$ cat config.mk
export PLATFORM = asap7
export DESIGN_NAME = ext_mem_bus_master
export DESIGN_NICKNAME = d
export VERILOG_FILES = /design/src/rtl/ext_mem_bus_master.sv
export SDC_FILE = /design/constraint.sdc
export NUM_CORES = 1
export LEC_CHECK = 0
export BUFFER_PORTS_ARGS = -buffer_cell BUFx2_ASAP7_75t_R
export CORE_AREA = 2.5 2.5 11.8 12
export CORNER = BC
export DETAILED_ROUTE_END_ITERATION = 10
export DIE_AREA = 0 0 14.3 14.5
export PLACE_DENSITY = 0.66
export SLEW_MARGIN = 20
export SYNTH_ARGS = -nofsm -noshare
export SYNTH_HDL_FRONTEND = slang
export SYNTH_SLANG_ARGS = --single-unit
$ cat constraint.sdc
# times in ps, capacitances in fF
create_clock -name clk -period 170 [get_ports clk]
set_clock_uncertainty 5 [all_clocks]
set_input_delay 34 -clock clk [delete_from_list [all_inputs] [get_ports clk]]
set_output_delay 34 -clock clk [all_outputs]
set_load 0.5 [all_outputs]
$ cat src/rtl/ext_mem_bus_master.sv
// Single-beat initiator for the external memory bus with a ready handshake,
// a bounded wait for ready, and one recovery cycle after every access.
module ext_mem_bus_master #(
    parameter int ADDR_W  = 16,
    parameter int DATA_W  = 8,
    parameter int TIMEOUT = 255
) (
    input  logic              clk,
    input  logic              rst,
    input  logic              req_valid,
    output logic              req_ready,
    input  logic              req_write,
    input  logic [ADDR_W-1:0] req_addr,
    input  logic [DATA_W-1:0] req_wdata,
    output logic              rsp_valid,
    output logic [DATA_W-1:0] rsp_rdata,
    output logic              rsp_error,
    output logic [ADDR_W-1:0] ext_mem_addr,
    output logic [DATA_W-1:0] ext_mem_data_out,
    output logic              ext_mem_data_oe,
    input  logic [DATA_W-1:0] ext_mem_data_in,
    output logic              ext_mem_read,
    output logic              ext_mem_write,
    output logic              ext_mem_cs,
    input  logic              ext_mem_ready
);

    // state   | meaning
    // IDLE    | waiting for a core request, req_ready high
    // ACCESS  | strobes on the bus, waiting for ready or timeout
    // RECOVER | one dead cycle, absorbs a responder holding ready late
    typedef enum logic [1:0] {IDLE, ACCESS, RECOVER} state_t;

    // Timeout fires on the edge that would take the count to TIMEOUT.
    localparam logic [7:0] TO_LAST = 8'(TIMEOUT - 1);

    state_t            state, state_nx;
    logic [7:0]        cnt, cnt_nx;
    logic              req_ready_nx, rsp_valid_nx, rsp_error_nx;
    logic [DATA_W-1:0] rsp_rdata_nx, data_out_nx;
    logic [ADDR_W-1:0] addr_nx;
    logic              oe_nx, rd_nx, wr_nx, cs_nx;

    always_ff @(posedge clk or posedge rst) begin
        if (rst) begin
            state            <= IDLE;
            cnt              <= '0;
            req_ready        <= 1'b1;
            rsp_valid        <= 1'b0;
            rsp_error        <= 1'b0;
            rsp_rdata        <= '0;
            ext_mem_addr     <= '0;
            ext_mem_data_out <= '0;
            ext_mem_data_oe  <= 1'b0;
            ext_mem_read     <= 1'b0;
            ext_mem_write    <= 1'b0;
            ext_mem_cs       <= 1'b0;
        end else begin
            state            <= state_nx;
            cnt              <= cnt_nx;
            req_ready        <= req_ready_nx;
            rsp_valid        <= rsp_valid_nx;
            rsp_error        <= rsp_error_nx;
            rsp_rdata        <= rsp_rdata_nx;
            ext_mem_addr     <= addr_nx;
            ext_mem_data_out <= data_out_nx;
            ext_mem_data_oe  <= oe_nx;
            ext_mem_read     <= rd_nx;
            ext_mem_write    <= wr_nx;
            ext_mem_cs       <= cs_nx;
        end
    end

    always_comb begin
        state_nx     = state;
        cnt_nx       = cnt;
        req_ready_nx = req_ready;
        rsp_valid_nx = 1'b0;
        rsp_error_nx = rsp_error;
        rsp_rdata_nx = rsp_rdata;
        addr_nx      = ext_mem_addr;
        data_out_nx  = ext_mem_data_out;
        oe_nx        = ext_mem_data_oe;
        rd_nx        = ext_mem_read;
        wr_nx        = ext_mem_write;
        cs_nx        = ext_mem_cs;

        unique case (state)
            IDLE: begin
                if (req_valid) begin
                    addr_nx      = req_addr;
                    cs_nx        = 1'b1;
                    rd_nx        = ~req_write;
                    wr_nx        = req_write;
                    cnt_nx       = '0;
                    req_ready_nx = 1'b0;
                    state_nx     = ACCESS;
                    if (req_write) begin
                        oe_nx       = 1'b1;
                        data_out_nx = req_wdata;
                    end
                end
            end
            ACCESS: begin
                if (ext_mem_ready || cnt == TO_LAST) begin
                    if (ext_mem_ready && ext_mem_read)
                        rsp_rdata_nx = ext_mem_data_in;
                    rsp_valid_nx = 1'b1;
                    rsp_error_nx = ~ext_mem_ready;
                    cs_nx        = 1'b0;
                    rd_nx        = 1'b0;
                    wr_nx        = 1'b0;
                    oe_nx        = 1'b0;
                    state_nx     = RECOVER;
                end else begin
                    cnt_nx = cnt + 8'd1;
                end
            end
            RECOVER: begin
                cnt_nx       = '0;
                req_ready_nx = 1'b1;
                state_nx     = IDLE;
            end
            default: state_nx = IDLE;
        endcase
    end

endmodule

# After elaboration in Yosys (flattened, before gate mapping)
# Index checks and enable logic that the tools add are counted.
# W data, S select, Z words.
# word_totals
ff_bits,49
output_inout_bits,39
elab_cells,57
inputBits,37
# op_classes
reduce_logical,15
add_sub_neg,1
eq_ne,7
muxes,20
bitwise,2
# ops
op,count
$pmux W8 S3,1
$mux W8,2
$reduce_and A3 Y1,4
$pmux W1 S2,5
$mux W1,9
$add A8 B1 Y8 const B,1
$eq A8 B8 Y1 const B,1
$ne A2 B2 Y1 const B,4
$reduce_and A2 Y1,4
$mux W2,2
$pmux W2 S2,1
$reduce_and A4 Y1,1
$reduce_bool A2 Y1,2
$reduce_bool A3 Y1,1
$eq A2 B1 Y1 const B,1
$eq A2 B2 Y1 const B,1
$logic_not A2 Y1,1
$not A1 Y1,2
$logic_and A1 B1 Y1,1
$logic_or A1 B1 Y1,1

# Depth between registers and ports, before layout
# Gate-level depths: netlist (run 1).
# depth
ltp_word,4
depth_mapped,7
depth_no_buf,5

# Worst setup path after synthesis (run 1)
# OpenSTA, ideal clock, no wires.
# synth_path
path_kind,register -> register
from,register cnt[6]
to,register cnt[1]
period_less_slack_ps,190.1
path_buffers,1
t_arrival_ps,170.3
slack_ps,-20.1
stages_incl_launch_ff,7
cell_sequence,DFFASRHQNx1 > OR4x1 > OR4x1 > BUFx6f > AOI21x1 > AO21x1 > AO21x1
# synth_between
elab_chain_len,4
# synth_lines
element,line,source
from (decl),38,"logic [7:0] cnt, cnt_nx;"
from (signal assigned),60,cnt <= cnt_nx;
$eq A8 B8 Y1,105,if (ext_mem_ready || cnt == TO_LAST) begin
$logic_or A1 B1 Y1,105,
$ne A2 B2 Y1 (no line),n/a,
$reduce_and A3 Y1 (no line),n/a,
# No other way between the ends.
# A chain may end at the register's enable or synchronous reset.

# Final worst setup path (run 1)
# layout_path
from,register cnt[1]
to,register rsp_error
# layout_between
elab_chain_len,3
# layout_lines
element,line,source
$eq A8 B8 Y1,105,
$logic_or A1 B1 Y1,105,
$reduce_and A2 Y1 (no line),n/a,
to (signal assigned),63,rsp_error <= rsp_error_nx;
to (decl),17,"output logic rsp_error,"
# No other way between the ends.

==> results.cfg, run 1 <==
[cts]
htree_num_levels = 2
cts_tree = done
clock_path_buffers = 2
cts_made_buffers = 5
cts.sinks = 49
cts_root_buf = BUFx2
clkTransAtPathRegs_ps = 32
clock_latency_ps = 41

[min_path]
min_path_type = in2reg

[setup_path]
rrSetupSlack_ps = -13
crit_end = rsp_error$_DFFE_PP0P_
timing.rr.start = cnt[1]$_DFFE_PP0P_
ff2ff_path_depth = 5
cp_max_fo = 5
critPathMaxStageDelay_ps = 49
worstPathCellList = OR4x1, OR4x2, BUFx6f, AOI21x1, OA22x2
slowest_stage = DFFASRHQNx1
regToRegEndpoint = rsp_error$_DFFE_PP0P_
crit_buf_inv = 1
critical_path.top_delay_family = simple AND/OR/NAND/NOR gates
cp.depth = 5
crit_type = reg2reg
cp.arrival_ps = 207
crit_start = cnt[1]$_DFFE_PP0P_
start_kind = flip-flop
cp.required_ps = 194
endpoint_kind = flip-flop

[place]
dp_hpwl_um = 621
gp_congestion = 0.535
dpl_cell_area_um2 = 44.4
dp.cells = 435
io_buffers = 75

[cells_and_area]
drive_gt1_share_pct = 53.4
n_antenna_cell = 0
layout_commonest_cell = BUFx2
fin_cells = 484
stdcell_area_um2 = 48.9
fin_util_pct = 57.7
layout_common_cells = 116 x BUFx2, 49 x DFFASRHQNx1, 49 x TIEHIx1, 48 x INVx1, 36 x OA21x2
finalNetCount = 452
syn_to_final_growth_pct = 47.5

[drt]
vias = 2602
wl_per_cell_um = 1.68
drtIter0Drc = 35
ant_nets = 0
dr.pass1.iters = 3
drt-vias-per-instance = 5.38
drt_wl_total_um = 813
remaining_drc_errors = 0

[timing]
min_period_over_period_pct = 107
relSlewSlack_pct = 79.7
finalWorstSetupSlack_ps = -12.6
hold_viol = 0
clock.fmax_mhz = 5480
setup_viol = 19
drv_slew = 0
grt_setup_unrepaired = true
worst_pin_slew_ps = 64.9
fin_crit_ps = 183

[power]
p_leak_nw = 26.2
peakVddDrop_mv = 9.40
power_mw = 1.84
powerDensity_nw_per_um2 = 37700

[yosys]
syn_area_um2 = 33.2
yosysWarnings = 1
synth_seq_area_share_pct = 56.0
yosys-top-cells-area = DFFASRHQNx1 56%, OA21x2 11%, INVx1 6.5%
yosys_register_bits = 49
synth_cells = 227
synth_largest_area_cell = DFFASRHQNx1
synth_top_cell_area_share_pct = 56.0
ys_types = 21
syn_avg_cell_area_um2 = 0.146

[outcome]
status = complete, but fails checks
violations = negative setup slack

[floorplan]
start_util_pct = 39.1
fp.dieH_um = 14.5
die_area_um2 = 207
die_w_um = 14.3
coreArea_um2 = 84.8
io_pins = 76
num_rows = 34

[global_routing]
grt_pass1_vias = 2504
grt_usage_pct = 4.69
grt_max_degree = 27
grt_pass1_wl_um = 1270
grt_overflow = 0

[flow_run]
maxCapViolCount = 0
-- metrics by stage --
stage	hold slack [ps]	worst slack, ps	TNS (ps)
finish	7.70	-12.6	-120
global route	6.16	-16.7	-208
floorplan	32.1	-18.8	-138
CTS	6.88	-12.1	-101
detailed placement	33.3	-14.8	-81.2
global placement	32.9	-11.4	-52.8
-- logic make-up (layout without fill, tap and decap cells) --
group | after synthesis | count (layout) | synth area share [%]
buffers and inverters | 58 | 199 | 9.23
other | 1 | 49 | 0.132
flip-flops | 49 | 49 | 56.0
AO/OA/AOI/OAI | 69 | 69 | 21.3
AND/OR/NAND/NOR | 50 | 50 | 13.3
-- sequential cells by signal (all words and copies together) (netlist names) --
name / cells
ext_mem_addr: 16
rsp_rdata: 8
ext_mem_cs: 1
rsp_error: 1
cnt: 8
ext_mem_data_oe: 1
state: 2
ext_mem_read: 1
req_ready: 1
ext_mem_write: 1
ext_mem_data_out: 8
rsp_valid: 1
-- synth_stat cells --
cell,instances
INVx1,49
OR3x1,5
TIEHIx1,1
AO21x1,19
OAI21x1,7
BUFx3,2
BUFx6f,2
BUFx2,3
OA22x2,1
AND2x2,3
BUFx5,1
OR2x2,19
NOR2x1,1
OAI22x1,2
AND3x1,6
DFFASRHQNx1,49
OA21x2,36
AOI21x1,4
NAND2x1,13
BUFx4f,1
OR4x1,3
-- worst min-delay path by stage --
stage,startpoint,to,slack [ps],depth (start not counted)
after CTS,ext_mem_ready,rsp_error$_DFFE_PP0P_,7,3
after global placement,rst,req_ready$_DFFE_PP1P_,33,2
final,req_valid,req_ready$_DFFE_PP1P_,8,3
after detailed placement,rst,req_ready$_DFFE_PP1P_,33,2
after floorplan,ext_mem_cs$_DFFE_PP0P_,ext_mem_cs$_DFFE_PP0P_,32,1
after global routing,req_valid,req_ready$_DFFE_PP1P_,6,3
-- what timing repair did --
| item | 4_1_cts | 5_1_grt |
|---|---|---|
| resized for setup | 2 | 11 |
| hold endpoints to repair | 34 | 0 |
| setup buffers | 4 | 1 |
| hold buffers | 35 | 0 |
| cloned | 0 | 1 |
| endpoints found under the setup margin | 19 | 23 |
| pin swaps | 2 | 7 |
-- layout make-up --
type | count | area, um^2
Clock buffer | 7 | 0.773
Clock inverter | 1 | 0.102
Fill cell | 465 | 35.9
Inverter | 49 | 2.16
Multi-Input combinational cell | 119 | 12.1
Sequential cell | 49 | 18.6
Tap cell | 68 | 1.98
Tie cell | 49 | 2.14
Timing Repair Buffer | 142 | 11.0
-- worst reg2reg max path, delay by kind of cell, from the launching register on --
| kind | cells | stage delay (ps) |
|---|---|---|
| flip-flops | 1 | 49 |
| AND/OR/NAND/NOR | 2 | 65 |
| AO/OA/AOI/OAI | 2 | 35 |
| buffers and inverters | 1 | 16 |
-- per-layer routing --
metal / up-vias / GRT usage, % / wire [um]
M7: - / 0 / 0
M6: 0 / 0 / 0
M5: 0 / 1.93 / 46
M4: 47 / 1.87 / 66
M3: 135 / 9.81 / 407
M2: 1383 / 9.17 / 293
M1: 1037 / - / -
-- report_power, final --
part	internal (mW)	switching (mW)	total, mW
Clock	0.112	0.144	0.256
Sequential	0.646	0.0903	0.736
Combinational	0.503	0.346	0.849
Total	1.26	0.581	1.84
(Power assumes the default switching activity.)
==> inputs of run 2 (changes only) <==
--- a/config.mk
+++ b/config.mk
@@ -5,11 +5,12 @@
 export SDC_FILE = /design/constraint.sdc
 export NUM_CORES = 1
 export LEC_CHECK = 0
+export ABC_AREA = 1
 export BUFFER_PORTS_ARGS = -buffer_cell BUFx2_ASAP7_75t_R
-export CORE_AREA = 2.5 2.5 11.8 12
+export CORE_AREA = 2.5 2.5 12 12.2
 export CORNER = BC
 export DETAILED_ROUTE_END_ITERATION = 10
-export DIE_AREA = 0 0 14.3 14.5
+export DIE_AREA = 0 0 14.5 14.7
 export PLACE_DENSITY = 0.66
 export SLEW_MARGIN = 20
 export SYNTH_ARGS = -nofsm -noshare
==> run 2 against run 1 <==
  * The flow now finishes without violations
  * Global-route usage down 0.25 points
  * Final cell count up 2.1%
  * Critical path type unchanged
  * Final area down 0.18%
  * Largest power group unchanged
  * Non-clock buffer count down 16
  * Highest routed layer unchanged
  * Flip-flop and latch count unchanged
==> results.cfg, run 2 <==
[timing]
min_period_over_period_pct = 98.9
hold_viol = 0
grt_setup_unrepaired = true
setup_viol = 0
fin_crit_ps = 168
whs_ps = 1.76
clock.fmax_mhz = 5950
finalWorstSetupSlack_ps = 1.85
relSlewSlack_pct = 77.0
drv_slew = 0
worst_pin_slew_ps = 73.5

[global_routing]
grt_overflow = 0
use_m4_pct = 2.58
grt_usage_pct = 4.43
m3_usage_pct = 8.25
busiest_layer = M2
grt_pass1_vias = 2481
grt_max_degree = 32
grt_pass1_wl_um = 1230
gr-usage-m2_pct = 8.89

[floorplan]
fp.dieH_um = 14.7
die_w_um = 14.5
io_pins = 76
coreArea_um2 = 89.3
start_util_pct = 38.8
die_area_um2 = 213
num_rows = 35

[drt]
drt_wl_total_um = 777
remaining_drc_errors = 0
vias = 2549
wl_per_cell_um = 1.57
route.m4.wl_um = 84
dr.pass1.iters = 4
wl_m3_um = 340
drt-vias-per-instance = 5.16
ant_nets = 0
m2_length_um = 288
drtIter0Drc = 61

[setup_path]
crit_buf_inv = 3
timing.rr.start = cnt[2]$_DFFE_PP0P_
slowest_stage = DFFASRHQNx1
start_kind = flip-flop
critical_path.top_delay_family = flip-flops
critPathMaxStageDelay_ps = 58
cpMostUsedCell = INVx2
endpoint_kind = flip-flop
cp.required_ps = 194
crit_start = cnt[2]$_DFFE_PP0P_
worstPathCellList = INVx2, BUFx3, NAND3x1, INVx2, AO21x1, AND2x2, NOR2x2
crit_type = reg2reg
cp_max_fo = 4
cp.arrival_ps = 193

[yosys]
synthFlopType = DFFASRHQNx1
syn_area_um2 = 34.7
synth_top_cell_area_share_pct = 53.6
synth_cells = 250
ys_top_cells_by_count = 54 x INVx1, 49 x DFFASRHQNx1, 43 x AO21x1
synth_seq_area_share_pct = 53.6
ys_types = 19
synthArstFlopShare_pct = 100
yosys_register_bits = 49
yosys.cell_count.top_type = INVx1
syn_avg_cell_area_um2 = 0.139
synth_largest_area_cell = DFFASRHQNx1
yosysWarnings = 1
yosys-top-cells-area = DFFASRHQNx1 54%, AO21x1 11%, NOR2x1 9.3%

[cells_and_area]
drive_gt1_share_pct = 35.8
finalNetCount = 460
nFillCells = 481
layout_common_cells = 105 x BUFx2, 52 x INVx1, 49 x DFFASRHQNx1, 49 x TIEHIx1, 43 x AO21x1
largest_reg_flops = 16
seqCellArea_um2 = 18.6
syn_to_final_growth_pct = 40.8
multi_input_area_um2 = 12.7
fin_cells = 494
stdcell_area_um2 = 48.8
layout_commonest_cell = BUFx2
largest-register = ext_mem_addr
n_antenna_cell = 0
fin_util_pct = 54.7

[place]
dp_slack_ps = -0.476
dp_hpwl_um = 616
gp_congestion = 0.521
io_buffers = 75
dp.cells = 457
dpl_cell_area_um2 = 45.7

[cts]
cts.sinks = 49
cts_made_buffers = 5
cts_tree = done
cts_root_buf = BUFx2
clock_path_buffers = 2
clock_latency_ps = 42
clkTransAtPathRegs_ps = 34
htree_num_levels = 2

[power]
powerDensity_nw_per_um2 = 36400
p_leak_nw = 22.4
peakVddDrop_mv = 8.76

[outcome]
status = finished clean

[flow_run]
maxCapViolCount = 0

[min_path]
min_path_type = in2async
## run 2: changes by cell type after synthesis, sizes merged, moves of 3 or more
| cell | previous run | this run |
|---|---|---|
| NAND2 | 13 | 17 |
| AO21 | 19 | 43 |
| OR4 | 3 | 0 |
| NOR2 | 1 | 40 |
| INV | 49 | 59 |
| OA21 | 36 | 0 |
| AND3 | 6 | 11 |
| OR2 | 19 | 0 |
| OR3 | 5 | 0 |
## run 2: kinds of logic after synthesis
| kind of cell | share of synthesized area [%] |
|---|---|
| AND/OR/NAND/NOR | 19.7 |
| buffers and inverters | 9.84 |
| AO/OA/AOI/OAI | 15.9 |
| flip-flops | 53.6 |
| XOR/XNOR | 0.925 |
| other | 0.126 |
## run 2: final cells by class
| type | count | share of cell area [%] |
|---|---|---|
| flip-flops and latches | 49 | 38.0 |
| multi-input cells | 133 | 26.0 |
| well taps | 70 | 4.18 |
| repair buffers | 126 | 20.1 |
| inverters | 59 | 5.49 |
| tie cells | 49 | 4.39 |
| clock buffers | 7 | 1.58 |
| clock inverters | 1 | 0.209 |
## run 2: routing by layer
metal | up-vias | part of all wire [%]
M1 | 1049 | -
M2 | 1331 | 37
M3 | 124 | 44
M4 | 45 | 11
M5 | 0 | 8.2
M6 | 0 | 0
M7 | - | 0
## run 2: worst paths after layout
kind	endpoint	slack, ps	cells past startpoint
worst max-delay path	cnt[5]$_DFFE_PP0P_	2	7
worst max register to register	cnt[5]$_DFFE_PP0P_	2	7
min in group clk	ext_mem_data_out[7]$_DFFE_PP0P_	5	3
worst min register to register	ext_mem_data_oe$_DFFE_PP0P_	42	2
max in group asynchronous	req_ready$_DFFE_PP1P_	114	3
worst min-delay path	ext_mem_addr[0]$_DFFE_PP0P_	2	3
## run 2: tightest hold or removal path, cell delays in order
cell	delay [ps]
BUFx2	10
INVx1	6
BUFx3	25
## run 2: timing repair
action | CTS | global route
resized for setup | 1 | 1
setup buffers | 2 | 2
hold endpoints to repair | 24 | 0
hold buffers | 24 | 0
gates cloned | 0 | 1
endpoints found under the setup margin | 6 | 12
pin swaps | 11 | 8
## run 2: report_power, final
group          internal (mW)  switching, mW  leakage [nW]
logic                  0.421          0.361          16.2
registers              0.629          0.111          5.51
clock network          0.113          0.142         0.680
## run 2: through the flow
step,setup TNS (ps),total power [mW]
after floorplan,-3.73,1.22
after global placement,0,1.51
after detailed placement,-0.714,1.52
after CTS,-8.21,1.78
after global routing,-24.8,1.86
final,0,1.78
==> inputs of run 3 (changes only) <==
--- a/config.mk
+++ b/config.mk
@@ -6,12 +6,12 @@
 export NUM_CORES = 1
 export LEC_CHECK = 0
 export ABC_AREA = 1
-export BUFFER_PORTS_ARGS = -buffer_cell BUFx2_ASAP7_75t_R
 export CORE_AREA = 2.5 2.5 12 12.2
 export CORNER = BC
 export DETAILED_ROUTE_END_ITERATION = 10
 export DIE_AREA = 0 0 14.5 14.7
-export PLACE_DENSITY = 0.66
+export DONT_BUFFER_PORTS = 1
+export GPL_ROUTABILITY_DRIVEN = 0
 export SLEW_MARGIN = 20
 export SYNTH_ARGS = -nofsm -noshare
 export SYNTH_HDL_FRONTEND = slang
==> run 3 against run 2 <==
  * The flow now finishes with violations (negative setup slack)
  * Utilization down 2.5 points
  * Die area stayed put
  * Via count decreased by 2.3%
  * Sequential power about the same
  * First-iteration DRC count is 6.6% lower
  * Maximum frequency decreased by 4.1%
  * Clock power fell by 7%
  * Largest power group is now sequential cells
  * Highest routed layer unchanged
==> results.cfg, run 3 (same netlist as run 2, synthesis figures left out) <==
[global_routing]
grt_usage_pct = 4.49
grt_pass1_wl_um = 1240
grt_max_degree = 30
grt_pass1_vias = 2424
grt_overflow = 0

[cells_and_area]
stdcell_area_um2 = 46.6
layout_common_cells = 72 x BUFx2, 52 x INVx1, 49 x DFFASRHQNx1, 49 x TIEHIx1, 43 x AO21x1
n_antenna_cell = 0
layout_commonest_cell = BUFx2
fin_cells = 464
syn_to_final_growth_pct = 34.3
largest-register = ext_mem_addr
largest_reg_flops = 16
finalNetCount = 430
drive_gt1_share_pct = 31.0

[drt]
drt_wl_total_um = 788
ant_nets = 0
drt-vias-per-instance = 5.37
drtIter0Drc = 57
dr.pass1.iters = 3
vias = 2490
wl_per_cell_um = 1.70
remaining_drc_errors = 0

[floorplan]
num_rows = 35
fp.dieH_um = 14.7
coreArea_um2 = 89.3
io_pins = 76
die_w_um = 14.5
die_area_um2 = 213
start_util_pct = 38.8

[timing]
worst_pin_slew_ps = 72.0
hold_viol = 0
relSlewSlack_pct = 77.5
setup_viol = 6
finalWorstSetupSlack_ps = -5.30
drv_slew = 0
grt_setup_unrepaired = true
min_period_over_period_pct = 103
fin_crit_ps = 175
clock.fmax_mhz = 5700
whs_ps = 2.15

[setup_path]
start_kind = flip-flop
cp.required_ps = 193
endpoint_kind = flip-flop
cp_max_fo = 8
crit_type = reg2reg
cp.arrival_ps = 198

[cts]
cts_tree = done
htree_num_levels = 2
clock_latency_ps = 43
cts.sinks = 49
clkTransAtPathRegs_ps = 34
cts_made_buffers = 5
clock_path_buffers = 2
cts_root_buf = BUFx2

[power]
powerDensity_nw_per_um2 = 34600
p_leak_nw = 21.3
power_mw = 1.61
peakVddDrop_mv = 8.00

[place]
dpl_cell_area_um2 = 40.5
dp.cells = 386
dp_hpwl_um = 595
io_buffers = 0

[outcome]
violations = negative setup slack
status = complete, but fails checks

[flow_run]
maxCapViolCount = 0

[min_path]
min_path_type = in2async
==> run 3: changes by cell type in the layout (fill, tap and decap cells not counted), sizes merged <==
| cell | before | now |
|---|---|---|
| BUF | 133 | 103 |
==> run 3: power breakdown <==
part	switching (mW)	internal, mW
combinational	0.323	0.308
clock	0.145	0.0933
sequential	0.114	0.629
==> run 3: repair_timing <==
item | CTS | global route
endpoints found under the hold margin | 82 | 0
endpoints found under the setup margin | 7 | 9
setup buffers | 2 | 2
hold buffers | 66 | 0
pin swaps | 9 | 7
gates resized for setup | 0 | 3
==> run 3: critical path, cell delays in order (launching register included) <==
cell         delay (ps)
DFFASRHQNx1          60
AND2x2               24
NOR2x1               10
INVx1                 8
AOI21x1              33
NAND2x1              13
OAI21x1               7
==> run 3: area by class of cell <==
class                   count  area (um^2)
clock buffers               7        0.671
well taps                  70         2.04
fillers                   466         42.7
multi-input cells         133         12.8
flip-flops and latches     49         18.6
tie cells                  49         2.14
repair buffers             96         7.61
clock inverters             1        0.102
inverters                  59         2.68
==> run 3: routing by layer <==
layer  wire, um  global-route usage, %  part of all wire (%)
M7            0                      0                     0
M2          274                   8.59                    35
M6            0                      0                     0
M4           95                   2.71                    12
M3          353                   8.74                    45
M5           65                   2.02                   8.2
==> run 3: final timing paths <==
path | startpoint | endpoint | slack, ps | cells after the start
max | state[0]$_DFFE_PP0P_ | cnt[2]$_DFFE_PP0P_ | -5 | 6
min | rst | ext_mem_addr[11]$_DFFE_PP0P_ | 2 | 3
max reg2reg | state[0]$_DFFE_PP0P_ | cnt[2]$_DFFE_PP0P_ | -5 | 6
min reg2reg | cnt[7]$_DFFE_PP0P_ | cnt[7]$_DFFE_PP0P_ | 38 | 1
max in group asynchronous | rst | req_ready$_DFFE_PP1P_ | 113 | 3
min in group clk | req_write | ext_mem_data_out[2]$_DFFE_PP0P_ | 4 | 3
==> run 3: through the flow <==
stage          utilization, %  setup slack, ps  setup TNS, ps
5_1_grt                  52.2            -9.76          -67.7
3_5_place_dp             45.4           -0.695          -1.18
3_3_place_gp             45.4             1.88              0
6_report                 52.2            -5.30          -21.5
2_1_floorplan               -            -3.73          -3.73
4_1_cts                  51.8            -3.95          -15.3
